`src/rtl/umul_stream_ctrl_pkg.sv`:
```
// Shared types and helpers for the unary-multiplier stream controller.
//   umul_state_t : controller FSM states
//   cw_of()      : width of a count that must hold 0..stream_len inclusive
package umul_pkg;

  typedef enum logic [2:0] {
    IDLE,
    LOAD,
    RUN,
    DRAIN,
    DONE
  } umul_state_t;

  // One bit more than log2 so that an all-ones stream (count == stream_len)
  // does not wrap to zero.
  function automatic int cw_of(input int stream_len);
    return $clog2(stream_len) + 1;
  endfunction

endpackage

```
`src/rtl/umul_stream_ctrl_if.sv`:
```
// Bundle of every non-clock signal between the stream controller and its
// surroundings (operand source, multiplier, Sobol RNG, result consumer).
//   slave  : view taken by umul_stream_ctrl
//   master : view taken by the environment driving the controller
// Signal names keep the controller's point of view (i* into it, o* out of it).
interface umul_stream_ctrl_if #(
  parameter int BITWIDTH   = 8,
  parameter int STREAM_LEN = 256
);
  import umul_pkg::*;

  localparam int CW = cw_of(STREAM_LEN);

  // operand request
  logic                iValid;
  logic                oReady;
  logic [BITWIDTH-1:0] iA;
  logic [BITWIDTH-1:0] iB;
  // multiplier / RNG side
  logic [BITWIDTH-1:0] oB;
  logic                oLoadB;
  logic                oClr;
  logic                oRngEn;
  logic [BITWIDTH-1:0] iSobol;
  logic                oA;
  logic                iMult;
  // result
  logic                oValid;
  logic                iReady;
  logic [CW-1:0]       oResult;

  modport slave (
    input  iValid, iA, iB, iSobol, iMult, iReady,
    output oReady, oB, oLoadB, oClr, oRngEn, oA, oValid, oResult
  );

  modport master (
    output iValid, iA, iB, iSobol, iMult, iReady,
    input  oReady, oB, oLoadB, oClr, oRngEn, oA, oValid, oResult
  );

endinterface

```
`src/rtl/umul_stream_ctrl_bit_counter.sv`:
```
// CW-bit ones counter used as the product accumulator.
//   iClk, iRst : clock, asynchronous active-high reset
//   iClr       : synchronous clear (wins over counting)
//   iEn        : counting window
//   iInc       : bit to add while the window is open
//   oNext      : value the counter takes at the next edge; lets the owner
//                capture the final sum on the same edge as the last add
module umul_bit_counter #(
  parameter int CW = 9
) (
  input  logic          iClk,
  input  logic          iRst,
  input  logic          iClr,
  input  logic          iEn,
  input  logic          iInc,
  output logic [CW-1:0] oNext
);

  logic [CW-1:0] count_q;

  always_comb begin
    oNext = count_q;
    if (iClr) begin
      oNext = '0;
    end else if (iEn && iInc) begin
      oNext = count_q + CW'(1);
    end
  end

  always_ff @(posedge iClk or posedge iRst) begin
    if (iRst) begin
      count_q <= '0;
    end else begin
      count_q <= oNext;
    end
  end

endmodule

```
`src/rtl/umul_stream_ctrl.sv`:
```
// Sequencing controller for one unary stochastic multiplier and its Sobol RNG.
// Accepts an operand pair, loads B into the multiplier, clears and runs the
// RNG while streaming A as a unary bitstream (A > Sobol) for STREAM_LEN
// cycles, counts the 1s coming back from the multiplier MUL_LAT cycles later
// and returns that count.
//   iClk, iRst : clock, asynchronous active-high reset
//   bus        : operand handshake (iValid/oReady/iA/iB), multiplier and RNG
//                controls (oB/oLoadB/oClr/oRngEn/iSobol/oA/iMult) and result
//                handshake (oValid/iReady/oResult)
module umul_stream_ctrl #(
  parameter int BITWIDTH   = 8,
  parameter int STREAM_LEN = 256,
  parameter int MUL_LAT    = 1
) (
  input logic               iClk,
  input logic               iRst,
  umul_stream_ctrl_if.slave bus
);
  import umul_pkg::*;

  localparam int CW = cw_of(STREAM_LEN);

  umul_state_t         state_q, state_d;
  logic                ready_q;
  logic [BITWIDTH-1:0] a_q;
  logic [BITWIDTH-1:0] b_q;
  logic [CW-1:0]       cyc_q, cyc_d;
  logic [CW-1:0]       res_q;
  logic                accept;
  logic                load_b, clr, rng_en, run_now;
  logic                acc_flag;
  logic [CW-1:0]       acc_next;

  assign accept = ready_q && bus.iValid;

  // Next-state and strobe decode. The cycle counter is shared between the
  // RUN length and the DRAIN length; it is zeroed on every state change.
  always_comb begin
    state_d = state_q;
    cyc_d   = cyc_q;
    load_b  = 1'b0;
    clr     = 1'b0;
    rng_en  = 1'b0;
    run_now = 1'b0;
    case (state_q)
      IDLE: begin
        if (accept) state_d = LOAD;
      end
      LOAD: begin
        load_b  = 1'b1;
        clr     = 1'b1;
        cyc_d   = '0;
        state_d = RUN;
      end
      RUN: begin
        rng_en  = 1'b1;
        run_now = 1'b1;
        cyc_d   = cyc_q + CW'(1);
        if (cyc_q == CW'(STREAM_LEN - 1)) begin
          cyc_d   = '0;
          state_d = (MUL_LAT == 0) ? DONE : DRAIN;
        end
      end
      DRAIN: begin
        cyc_d = cyc_q + CW'(1);
        if (cyc_q == CW'(MUL_LAT - 1)) begin
          cyc_d   = '0;
          state_d = DONE;
        end
      end
      DONE: begin
        if (bus.iReady) state_d = IDLE;
      end
      default: state_d = IDLE;
    endcase
  end

  // State, operand and result registers. oReady is registered from the next
  // state, so it is high exactly while the FSM sits in IDLE and a new request
  // can only be taken the cycle after the result handshake.
  always_ff @(posedge iClk or posedge iRst) begin
    if (iRst) begin
      state_q <= IDLE;
      ready_q <= 1'b1;
      cyc_q   <= '0;
      a_q     <= '0;
      b_q     <= '0;
      res_q   <= '0;
    end else begin
      state_q <= state_d;
      ready_q <= (state_d == IDLE);
      cyc_q   <= cyc_d;
      if (accept) begin
        a_q <= bus.iA;
        b_q <= bus.iB;
      end
      // The last sample is added on the same edge that enters DONE, so the
      // result is taken from the counter's next value.
      if (state_d == DONE && state_q != DONE) begin
        res_q <= acc_next;
      end
    end
  end

  // Delay line aligning the RUN window with the multiplier output latency.
  generate
    if (MUL_LAT == 0) begin : g_no_dly
      assign acc_flag = run_now;
    end else begin : g_dly
      logic [MUL_LAT-1:0] run_p;
      always_ff @(posedge iClk or posedge iRst) begin
        if (iRst) begin
          run_p <= '0;
        end else begin
          run_p[0] <= run_now;
          for (int i = 1; i < MUL_LAT; i++) begin
            run_p[i] <= run_p[i-1];
          end
        end
      end
      assign acc_flag = run_p[MUL_LAT-1];
    end
  endgenerate

  // Accumulator stage: counts iMult while the delayed window is open.
  umul_bit_counter #(
    .CW (CW)
  ) u_counter (
    .iClk  (iClk),
    .iRst  (iRst),
    .iClr  (accept),
    .iEn   (acc_flag),
    .iInc  (bus.iMult),
    .oNext (acc_next)
  );

  assign bus.oReady  = ready_q;
  assign bus.oB      = b_q;
  assign bus.oLoadB  = load_b;
  assign bus.oClr    = clr;
  assign bus.oRngEn  = rng_en;
  assign bus.oA      = (state_q == RUN) && (a_q > bus.iSobol);
  assign bus.oValid  = (state_q == DONE);
  assign bus.oResult = res_q;

endmodule

```
`src/flat_wrapper.sv`:
```
// flat-port wrapper written by rule: the top's interface ports become plain ports
module umul_stream_ctrl_flat import umul_pkg::*;
#(
  parameter int BITWIDTH   = 8,
  parameter int STREAM_LEN = 256,
  parameter int MUL_LAT    = 1
)
  (iClk, iRst, bus_iValid, bus_iA, bus_iB, bus_iSobol, bus_iMult, bus_iReady, bus_oReady, bus_oB, bus_oLoadB, bus_oClr, bus_oRngEn, bus_oA, bus_oValid, bus_oResult);
  umul_stream_ctrl_if #(.BITWIDTH(BITWIDTH), .STREAM_LEN(STREAM_LEN)) bus_i ();
  input logic iClk;
  input logic iRst;
  input wire logic [$bits(bus_i.iValid)-1:0] bus_iValid;
  input wire logic [$bits(bus_i.iA)-1:0] bus_iA;
  input wire logic [$bits(bus_i.iB)-1:0] bus_iB;
  input wire logic [$bits(bus_i.iSobol)-1:0] bus_iSobol;
  input wire logic [$bits(bus_i.iMult)-1:0] bus_iMult;
  input wire logic [$bits(bus_i.iReady)-1:0] bus_iReady;
  output wire logic [$bits(bus_i.oReady)-1:0] bus_oReady;
  output wire logic [$bits(bus_i.oB)-1:0] bus_oB;
  output wire logic [$bits(bus_i.oLoadB)-1:0] bus_oLoadB;
  output wire logic [$bits(bus_i.oClr)-1:0] bus_oClr;
  output wire logic [$bits(bus_i.oRngEn)-1:0] bus_oRngEn;
  output wire logic [$bits(bus_i.oA)-1:0] bus_oA;
  output wire logic [$bits(bus_i.oValid)-1:0] bus_oValid;
  output wire logic [$bits(bus_i.oResult)-1:0] bus_oResult;
  assign bus_i.iValid = bus_iValid;
  assign bus_i.iA = bus_iA;
  assign bus_i.iB = bus_iB;
  assign bus_i.iSobol = bus_iSobol;
  assign bus_i.iMult = bus_iMult;
  assign bus_i.iReady = bus_iReady;
  assign bus_oReady = bus_i.oReady;
  assign bus_oB = bus_i.oB;
  assign bus_oLoadB = bus_i.oLoadB;
  assign bus_oClr = bus_i.oClr;
  assign bus_oRngEn = bus_i.oRngEn;
  assign bus_oA = bus_i.oA;
  assign bus_oValid = bus_i.oValid;
  assign bus_oResult = bus_i.oResult;
  umul_stream_ctrl #(.BITWIDTH(BITWIDTH), .STREAM_LEN(STREAM_LEN), .MUL_LAT(MUL_LAT)) u_core (.iClk(iClk), .iRst(iRst), .bus(bus_i));
endmodule
```
`config.mk`:
```
export PLATFORM = ihp-sg13g2
export DESIGN_NAME = umul_stream_ctrl_flat
export DESIGN_NICKNAME = d
export VERILOG_FILES = /design/src/rtl/umul_stream_ctrl_pkg.sv /design/src/rtl/umul_stream_ctrl_if.sv /design/src/rtl/umul_stream_ctrl_bit_counter.sv /design/src/rtl/umul_stream_ctrl.sv /design/src/flat_wrapper.sv
export SDC_FILE = /design/constraint.sdc
export NUM_CORES = 1
export LEC_CHECK = 0
export BUFFER_PORTS_ARGS = -buffer_cell sg13g2_buf_2
export CORE_MARGIN = 24
export CORE_UTILIZATION = 49
export CTS_CLUSTER_SIZE = 4
export DETAILED_ROUTE_END_ITERATION = 10
export PLACE_DENSITY_LB_ADDON = 0.25
export SYNTH_ARGS = -nofsm -noshare
export SYNTH_HDL_FRONTEND = slang
export SYNTH_SLANG_ARGS = --single-unit
```
`constraint.sdc`:
```
create_clock -name iClk -period 1.05 [get_ports iClk]
set_input_delay 0.105 -clock iClk [delete_from_list [all_inputs] [get_ports iClk]]
set_output_delay 0.105 -clock iClk [all_outputs]
set_load 0.01 [all_outputs]
```
=== Word-level counts from Yosys, hierarchy flattened ===
Index checks and enable logic that the tools add are counted.

* Output and inout bits: 23
* Register bits after elaboration: 48

* Reduce and logical (&&, ||, !) cells: 8
* Add/subtract/negate cells: 2
* Equal/unequal tests: 7
* Mux-type cells: 12
* Magnitude comparators: 1

{| class="wikitable"
|+ Operators with widths
! operator !! count
|-
| two-way mux 9 bit || 4
|-
| case mux 9 bit (3 select lines) || 1
|-
| adder 9 x 1 -> 9 bit (second input constant) || 2
|-
| case mux 3 bit (5 select lines) || 1
|-
| two-way mux 3 bit || 4
|-
| equality test 9 x 8 -> 1 bit (second input constant) || 1
|-
| logical NOT 9 bit || 1
|-
| greater-than comparator 8 bit || 1
|-
| equality test 3 x 2 -> 1 bit (second input constant) || 2
|-
| equality test 3 bit (second input constant) || 2
|-
| logical NOT 3 bit || 2
|-
| logical AND 1 bit || 4
|-
| equality test 3 x 1 -> 1 bit (second input constant) || 1
|-
| inequality test 3 bit (second input constant) || 1
|-
| nonzero test 3 bit || 1
|-
| two-way mux 1 bit || 2
|}

=== Logic depth before layout (Yosys ltp) ===
Gate-level depths: netlist of run 1.

* Word-level depth: 5
* Gate-level depth with buffers: 6
* Gate-level depth less buffers: 5

=== By module ===
A second synthesis of run 1 with hierarchy kept.

* Cells, all modules: 224
* Area total of the unflattened synthesis: 4281.5 um2

{| class="wikitable"
|+ By module, submodules not included
! module !! instances !! cells an instance !! area an instance (um2) !! seq. area each (um2)
|-
| umul_stream_ctrl || 1 || 176 || 3432.4 || 1910.6
|-
| umul_bit_counter || 1 || 48 || 849.1 || 440.9
|}

=== Least setup slack after synthesis of run 1 ===
OpenSTA, ideal clock, no wires.

* Path type: register -> register
* From: register u_core.cyc_q[6]
* To: register u_core.res_q[0] (netlist: u_core.bus.oResult[0])
* Required time: 0.928 ns
* Cell stages (with the launch flop): 6
* Arrival: 0.923 ns
* Clock period less this slack: 1.045 ns
* Path slack: 0.005 ns
* Cells stage by stage: dfrbpq_1 nor4_2 nand4_1 nor2_2 buf_8 mux2_1

* Cells in the longest elaborated chain, start to end: 5

{| class="wikitable"
|+ RTL lines
! what !! RTL line !! text
|-
| from (decl) || umul_stream_ctrl.sv:27 || <nowiki>logic [CW-1:0] cyc_q, cyc_d;</nowiki>
|-
| from (signal assigned) || umul_stream_ctrl.sv:92 || <nowiki>cyc_q <= cyc_d;</nowiki>
|-
| equality test 9 x 8 -> 1 bit or logical NOT 9 bit (tied branches) || umul_stream_ctrl.sv:59, umul_stream_ctrl.sv:66 ||
|-
| two-way mux 3 bit (on tied branches) || umul_stream_ctrl.sv:59, umul_stream_ctrl.sv:66 ||
|-
| case mux 3 bit (5 select lines) (*) || umul_stream_ctrl.sv:45 || <nowiki>case (state_q)</nowiki>
|-
| equality test 3 bit (*) || umul_stream_ctrl.sv:99 || <nowiki>if (state_d == DONE && state_q != DONE) begin</nowiki>
|-
| logical AND 1 bit (*) || umul_stream_ctrl.sv:99 ||
|-
| to (signal assigned) || umul_stream_ctrl.sv:100 || <nowiki>res_q <= acc_next;</nowiki>
|-
| to (decl) || umul_stream_ctrl.sv:28 || <nowiki>logic [CW-1:0] res_q;</nowiki>
|}

Mark *: on every way between the ends. The rest lies on a longest branch, timed or not.
A chain may end at the register's enable or synchronous reset.

=== Final worst setup path of run 1 ===
* From: register u_core.a_q[0]
* To: output bus_oA

* Cells in the longest elaborated chain, start to end: 2

{| class="wikitable"
|+ RTL lines
! what !! RTL line !! text
|-
| from (decl) || umul_stream_ctrl.sv:25 || <nowiki>logic [BITWIDTH-1:0] a_q;</nowiki>
|-
| from (signal assigned) || umul_stream_ctrl.sv:94 || <nowiki>a_q <= bus.iA;</nowiki>
|-
| greater-than comparator 8 bit || umul_stream_ctrl.sv:142 || <nowiki>assign bus.oA = (state_q == RUN) && (a_q > bus.iSobol);</nowiki>
|-
| logical AND 1 bit || umul_stream_ctrl.sv:142 ||
|-
| to (decl) || flat_wrapper.sv:23 || <nowiki>output wire logic [$bits(bus_i.oA)-1:0] bus_oA;</nowiki>
|}

Every way passes these cells.

==> reports/metrics.yaml, run 1 <==
post-route-period-util_pct: 106
max-cap-violations: 0
grt_pass1_vias: 1777
drc: 0
gp_congestion: 0.511
synth.top_cell.area_share_pct: 56.3
leakage_nw: 214
hp-class: "in2reg"
track_usage_pct: 5.14
clock_skew_ps: 7.38
arrival_ps: 1010
ios: 52
vias_per_cell: 5.54
cp_data_required_time_ps: 940
min-delay-start: "bus_iA[7]"
num_tap_cells: 0
layout.nets: 340
rsz0062_at_grt: "true"
drtPass1Iterations: 4
hold_viol: 0
synth_top_area_cell: "dfrbpq_1"
drv_fanout: 0
ys_seq_elements: 48
globalRoutemetal4Util_pct: 0
worst_slew_pin_slew_ps: 219
synth_area_leaders: "dfrbpq_1, mux2_1, nor2_1, a22oi_1, nand3_1"
power_density_nw_per_um2: 1160
cts_sinks: 48
reg2reg_depth: 5
cts_tree: "done"
fmax_mhz: 899
cts_max_level: 3
routed-via-count: 1712
fin_hold_ws_ps: 33.6
critPathKind: "reg2out"
rrSetupSlack_ps: -20
clock_latency_ps: 230
clock-root-buffer: "buf_4"
wl_per_cell_um: 23.4
ys_seq_area_share_pct: 56.3
utilization_pct: 63.2
dp_hpwl_mm: 5.86
post-route-cell-area_um2: 5060
holdBufCountCts: 0
synth_nets: 248
clk_pin_slew_ps: 50
max-vdd-ir-drop_mv: 17.1
worstHoldEndpoint: "u_core.a_q[7]"
setup_viol: 6
antenna_found_initial: 0
fillCellCount: 408
syn2layout_area_growth_pct: 21.2
cts_buffers: 9
drtIter0Drc: 54
r2r_end: "u_core.bus.oResult[3]"
drive_above_1_share_pct: 29.4
end_kind: "output port"
syn_inst: 219
crit_path_start_kind: "flip-flop"
ant_nets: 0
io_buffers: 51
post_dp_cell_area_um2: 4840
diodes: 0
die_h_um: 140
top_usage_layer: "Metal2"
design.core.area_um2: 8010
ys_warn_count: 1
slew_violations: 0
reg2reg_from: "u_core.cyc_q[5]"
syn_area_um2: 4180
finalWorstSetupSlack_ps: -62.7
grt_util_metal2_pct: 13.4
fp.dieW_um: 140
synthFlopType: "dfrbpq_1"
synth_cell_types: 31
grtUsagemetal3_pct: 7.78
routed_wl_mm: 7.24
die_area_um2: 19700
violations: "setup timing"
grt_pass1_wl_mm: 11.2
clock_path_buffers: 2
status: "complete, but fails checks"
timing.final.crit_period_ps: 1110
max_slew_margin_pct: 91.3
whs_path_depth: 3
syn_area_per_cell_um2: 19.1
start_util_pct: 52.1
grt-ovfl-total: 0
path_max_fanout: 2
row_count: 23
grt_max_degree: 9
## per-stage QoR
step	total power, mW	instances	setup slack, ps	TNS, ps
floorplan	4.56	219	5.29	0
global placement	5.12	294	27.6	0
global route	6.22	309	-151	-741
detailed placement	5.16	294	3.99	0
finish	5.88	309	-62.7	-94.2
CTS	5.85	305	-82.5	-82.5
## report_power, final
part | internal [mW] | switching (mW) | total, mW
sequential | 3.31 | 0.253 | 3.56
combinational | 0.872 | 0.775 | 1.65
clock | 0.315 | 0.360 | 0.674
## flip-flops by register name (all words and copies together), names as in the netlist
name                      flops
u_core.a_q                    8
u_core.acc_flag               1
u_core.bus.oB                 8
u_core.bus.oReady             1
u_core.bus.oResult            9
u_core.cyc_q                  9
u_core.state_q                3
u_core.u_counter.count_q      9
## final cells by class
| type | count | area (um2) | share of cell area [%] |
|---|---|---|---|
| sequential | 48 | 2370 | 46.8 |
| multi-input combinational | 144 | 1650 | 32.6 |
| inverter | 19 | 112 | 2.22 |
| timing repair buffer | 89 | 804 | 15.9 |
| clock buffer | 9 | 131 | 2.58 |
## critical path: stages (launching register included)
cell,delay [ps]
dfrbpq_1,180
nor2b_1,70
o21ai_1,110
a21oi_2,90
a221oi_1,150
a21oi_1,90
buf_2,90
## placed cells by master, fill, tap and decap left out, types with 9 or more instances in the layout
cell / n
nor2_1: 22
mux2_1: 28
buf_2: 56
inv_1: 16
nand3_1: 11
dfrbpq_2: 9
buf_4: 10
dfrbpq_1: 39
o21ai_1: 9
buf_1: 29
nand2b_1: 9
a22oi_1: 10
## worst max path at each step
stage | startpoint | to | slack (ps) | cells after the start
floorplan | u_core.cyc_q[6] | u_core.bus.oResult[0] | 5 | 5
global placement | u_core.cyc_q[3] | u_core.cyc_q[8] | 30 | 5
detailed placement | u_core.cyc_q[5] | u_core.bus.oResult[3] | 4 | 5
CTS | u_core.a_q[0] | bus_oA | -80 | 6
global route | u_core.a_q[3] | bus_oA | -150 | 6
finish | u_core.a_q[0] | bus_oA | -60 | 6
## cells in the mapped netlist, types with 6 or more instances
master     n
mux2_1    28
dfrbpq_1  48
a21oi_1    7
a22oi_1   10
o21ai_1    9
nor2_1    22
nor2b_1    6
buf_1      6
nand2b_1   9
inv_1     17
nand3_1   11
nand2_1    8
## routing by layer
layer | wire length [um] | up-vias | part of all wire, %
Metal5 | 0 | - | 0
Metal2 | 4110 | 721 | 57
Metal1 | - | 969 | -
Metal4 | 163 | 0 | 2.3
Metal3 | 2970 | 22 | 41
## cells by family (layout without fill, tap and decap cells)
group	count (synthesis)	count (layout)	synth area share [%]
AOI/OAI and AO/OA	30	30	7.33
and+or+nand+nor	77	77	16.6
buffers and inverters	27	117	4.47
muxes	28	28	12.2
xor gates and xnor gates	9	9	3.13
DFF	48	48	56.3
## repair_timing
item	CTS	global route
pin swaps	6	11
setup endpoints to repair	4	19
hold endpoints to repair	0	0
resized for setup	1	13
setup buffers	2	4
Note: power is estimated with default switching activity, not from simulation.
==> inputs of run 2 (changes only) <==
--- a/config.mk
+++ b/config.mk
@@ -8,5 +8,5 @@
 export BUFFER_PORTS_ARGS = -buffer_cell sg13g2_buf_2
 export CORE_MARGIN = 24
-export CORE_UTILIZATION = 49
+export CORE_UTILIZATION = 35
 export CTS_CLUSTER_SIZE = 4
 export DETAILED_ROUTE_END_ITERATION = 10
==> constraint.sdc (replaced) <==
create_clock -name iClk -period 1.05 [get_ports iClk]
set_input_delay 0 -clock iClk [delete_from_list [all_inputs] [get_ports iClk]]
set_output_delay 0 -clock iClk [all_outputs]
set_load 0.1 [all_outputs]
==> run 2 against run 1 <==
The flow still finishes with violations (setup timing). Combinational power increased by 75%. Design area up 8.1%. Worst hold slack better by 28 ps. Clock skew is 1.8 ps lower. Count of clock-buffer cells in the layout unchanged. Sequential cell count unchanged. Via count up 3.6%. Global-route usage down 0.85 points. Die area grew 26%. Maximum frequency up 2.4%. Core utilization down 16 points. Critical path depth is the same. Largest power group unchanged.
==> reports/metrics.yaml, run 2 (synthesized netlist as in run 1, its figures left out) <==
drc: 0
ant_nets: 0
design.core.area_um2: 11500
grt-ovfl-total: 0
timing.final.crit_period_ps: 1090
drtPass1Iterations: 5
start_util_pct: 36.2
end_kind: "output port"
rsz0062_at_grt: "true"
path_cells: "nor2b_1 > o21ai_1 > a21oi_2 > a221oi_1 > a21oi_2 > buf_8"
grt_pass1_vias: 1954
dp_hpwl_mm: 5.81
die_area_um2: 24700
cpMaxStageDelayCell: "dfrbpq_2"
slew_violations: 0
worst_slew_pin_slew_ps: 229
track_usage_pct: 4.29
num_tap_cells: 0
grt_pass1_wl_mm: 11.8
worstHoldEndpoint: "u_core.u_counter.count_q[1]"
ios: 52
cts_max_level: 3
fin_hold_ws_ps: 61.9
clock-root-buffer: "buf_4"
clock_latency_ps: 230
fin_cells: 326
wl_metal3_mm: 3.84
post_dp_cell_area_um2: 4840
drv_fanout: 0
mostFrequentLayoutCell: "buf_2"
dpl.cell_count: 291
critPathKind: "reg2out"
wl_per_cell_um: 23.3
antenna_found_initial: 0
cp_data_required_time_ps: 1050
cts_sinks: 48
clk_pin_slew_ps: 40
routed-via-count: 1773
path_max_fanout: 3
r2r_end: "u_core.bus.oResult[6]"
drtIter0Drc: 68
finalWorstSetupSlack_ps: -36.9
vias_per_cell: 5.44
critPathMaxStageDelay_ps: 190
fp.dieW_um: 157
row_count: 28
drive_above_1_share_pct: 32.2
cts_tree: "done"
whs_path_depth: 4
violations: "setup timing"
power_density_nw_per_um2: 1300
status: "complete, but fails checks"
io_buffers: 51
syn2layout_area_growth_pct: 31.0
grt_max_degree: 9
die_h_um: 157
setup_viol: 1
power_mw: 7.13
max-cap-violations: 0
diodes: 0
critPathMostFrequentCell: "a21oi_2"
hold_viol: 0
clock_path_buffers: 2
max-vdd-ir-drop_mv: 8.62
post-route-cell-area_um2: 5470
rrSetupSlack_ps: 10
crit_path_start_kind: "flip-flop"
reg2reg_depth: 5
min-delay-start: "bus_iMult"
final_cell_mix: "buf_2, dfrbpq_1, mux2_1"
reg2reg_from: "u_core.cyc_q[6]"
post-route-period-util_pct: 104
leakage_nw: 415
cts_buffers: 9
arrival_ps: 1090
clock_skew_ps: 5.60
hp-class: "in2reg"
max_slew_margin_pct: 90.9
layout.nets: 357
metal2Wirelength_mm: 3.72
wl_metal4_um: 36
fmax_mhz: 920
routed_wl_mm: 7.59
gp_congestion: 0.501
run 2: layout make-up:
type                            instances  area [um2]
Multi-Input combinational cell        144        1680
Inverter                               19         111
Fill cell                             674        6060
Sequential cell                        48        2370
Clock buffer                            9         131
Timing Repair Buffer                  106        1190
run 2: how the worst max path moves through the flow:
stage,startpoint,to,slack [ps],cells past startpoint
finish,u_core.a_q[1],bus_oA,-40,6
global route,u_core.a_q[3],bus_oA,-150,6
CTS,u_core.a_q[1],bus_oA,-80,6
detailed placement,u_core.cyc_q[1],u_core.cyc_q[8],-60,6
global placement,u_core.cyc_q[1],u_core.state_q[0],-60,6
floorplan,u_core.state_q[1],bus_oLoadB,-80,3
run 2: what timing repair did:
item,CTS,global route
setup buffers,4,4
resized for setup,8,22
pin swaps,8,7
endpoints found under the hold margin,19,0
endpoints found under the setup margin,16,19
hold buffers,18,0
run 2: critical path: cells and delay by family, from the launching register on:
| family | cells | cell delay, ps |
|---|---|---|
| AND/OR/NAND/NOR | 1 | 70 |
| flip-flops | 1 | 190 |
| AO/OA/AOI/OAI | 4 | 480 |
| buffers and inverters | 1 | 120 |
run 2: routing by layer:
layer | global-route usage [%] | vias up | share of wire [%]
Metal5 | 0 | - | 0
Metal4 | 0 | 0 | 0.47
Metal3 | 7.85 | 12 | 51
Metal2 | 9.46 | 765 | 49
Metal1 | - | 996 | -
run 2: through the flow:
stage / util (%) / TNS, ps / worst slack [ps]
finish: 47.5 / -36.9 / -36.9
global route: 47.5 / -684 / -147
CTS: 46.3 / -76.4 / -76.4
detailed placement: 42.0 / -104 / -64.7
global placement: 42.0 / -110 / -58.6
floorplan: - / -83.5 / -83.5
run 2: power by group:
part           switching [mW]  internal (mW)
clock network           0.378          0.315
logic                    1.80           1.09
registers               0.241           3.31
==> inputs of run 3 (changes only) <==
HOLD_SLACK_MARGIN = 0.03   (was not set)
clock period = 1.18 ns   (was 1.05 ns; I/O delays follow)
==> run 3 against run 2 <==
The run now ends clean. First-iteration DRC count up 53%. Critical path depth is the same. Register-to-register slack improved by 90 ps.
==> reports/metrics.yaml, run 3 (synthesized netlist as in run 1, its figures left out) <==
crit_path_start_kind: "flip-flop"
end_kind: "output port"
ant_nets: 0
drv_fanout: 0
die_h_um: 157
row_count: 28
cts_sinks: 48
utilization_pct: 45.2
leakage_nw: 427
layout.nets: 342
wl_per_cell_um: 24.4
slew_violations: 0
max-cap-violations: 0
ios: 52
mostFrequentLayoutCell: "buf_2"
drive_above_1_share_pct: 25.7
drtIter0Drc: 104
worst_slew_pin_slew_ps: 225
diodes: 0
preCtsSetupSlack_ps: 68.7
cts_buffers: 9
grt-ovfl-total: 0
gp_congestion: 0.483
routed-via-count: 1700
finalWorstSetupSlack_ps: 36.3
drc: 0
critPathKind: "reg2out"
grt_pass1_vias: 1861
fillCellCount: 687
power_mw: 6.10
cp_data_required_time_ps: 1180
power_density_nw_per_um2: 1170
clock_path_buffers: 2
clock_skew_ps: 3.63
grt_max_degree: 9
dp_hpwl_mm: 5.93
track_usage_pct: 4.37
path_max_fanout: 3
cts_tree: "done"
status: "completed"
routed_wl_mm: 7.60
design.core.area_um2: 11500
hold_viol: 0
post-route-period-util_pct: 96.9
max_slew_margin_pct: 91.0
grt_pass1_wl_mm: 12.0
antenna_found_initial: 0
arrival_ps: 1140
drtPass1Iterations: 4
max-vdd-ir-drop_mv: 10.5
clock-root-buffer: "buf_4"
post_dp_cell_area_um2: 4760
fmax_mhz: 874
die_area_um2: 24700
syn2layout_area_growth_pct: 24.7
vias_per_cell: 5.47
final_cell_mix: "buf_2, dfrbpq_1, mux2_1"
cts_max_level: 3
hp-class: "in2reg"
start_util_pct: 36.2
post-route-cell-area_um2: 5210
clock_latency_ps: 230
timing.final.crit_period_ps: 1140
final.setup.tns_ps: 0
fp.dieW_um: 157
clk_pin_slew_ps: 40
num_tap_cells: 0
setup_viol: 0
rsz0062_at_grt: "true"
io_buffers: 51
-- run 3: changes by cell type in the layout (fill, tap and decap cells not counted), sizes merged --
cell / delta
buf: -15
-- run 3: per-layer routing --
layer / wire length (um) / global-route usage, % / vias to the layer above
Metal3: 3320 / 6.85 / 10
Metal1: - / - / 970
Metal4: 28 / 0 / 0
Metal2: 4250 / 11.1 / 720
Metal5: 0 / 0 / -
-- run 3: worst max-delay path: stages (launching register included) --
cell,delay (ps)
dfrbpq_1,190
nor2b_1,80
o21ai_1,110
a21oi_1,120
a221oi_1,190
a21oi_2,110
buf_8,120
-- run 3: final timing paths --
path,cells past startpoint,start,end,slack [ps]
setup / recovery,6,u_core.a_q[1],bus_oA,40
setup reg to reg,5,u_core.cyc_q[2],u_core.cyc_q[8],100
min in group asynchronous,2,iRst,u_core.cyc_q[7],110
hold reg to reg,2,u_core.a_q[7],u_core.a_q[7],310
max in group asynchronous,4,iRst,u_core.bus.oB[0],730
hold / removal,4,bus_iMult,u_core.u_counter.count_q[0],50
-- run 3: where the power goes --
| group | switching (mW) | internal, mW |
|---|---|---|
| combinational | 1.52 | 0.780 |
| sequential | 0.252 | 2.92 |
| clock | 0.344 | 0.281 |
-- run 3: cell type report --
| class | instances | area, um2 | area share (%) |
|---|---|---|---|
| inverters | 19 | 111 | 2.13 |
| multi-input cells | 144 | 1650 | 31.6 |
| repair buffers | 91 | 967 | 18.6 |
| clock buffers | 9 | 131 | 2.51 |
| flip-flops and latches | 48 | 2350 | 45.2 |
-- run 3: repair_timing --
| action | CTS | global route |
|---|---|---|
| setup buffers | 0 | 0 |
| endpoints found under the hold margin | 19 | 0 |
| pin swaps | 0 | 0 |
| endpoints found under the setup margin | 1 | 5 |
| gates resized for setup | 2 | 2 |
| hold buffers | 18 | 0 |
-- run 3: through the flow --
stage	hold WS, ps	cells
detailed placement	175	284
global placement	166	284
floorplan	95.6	219
global route	74.8	311
CTS	44.4	311
finish	53.7	311
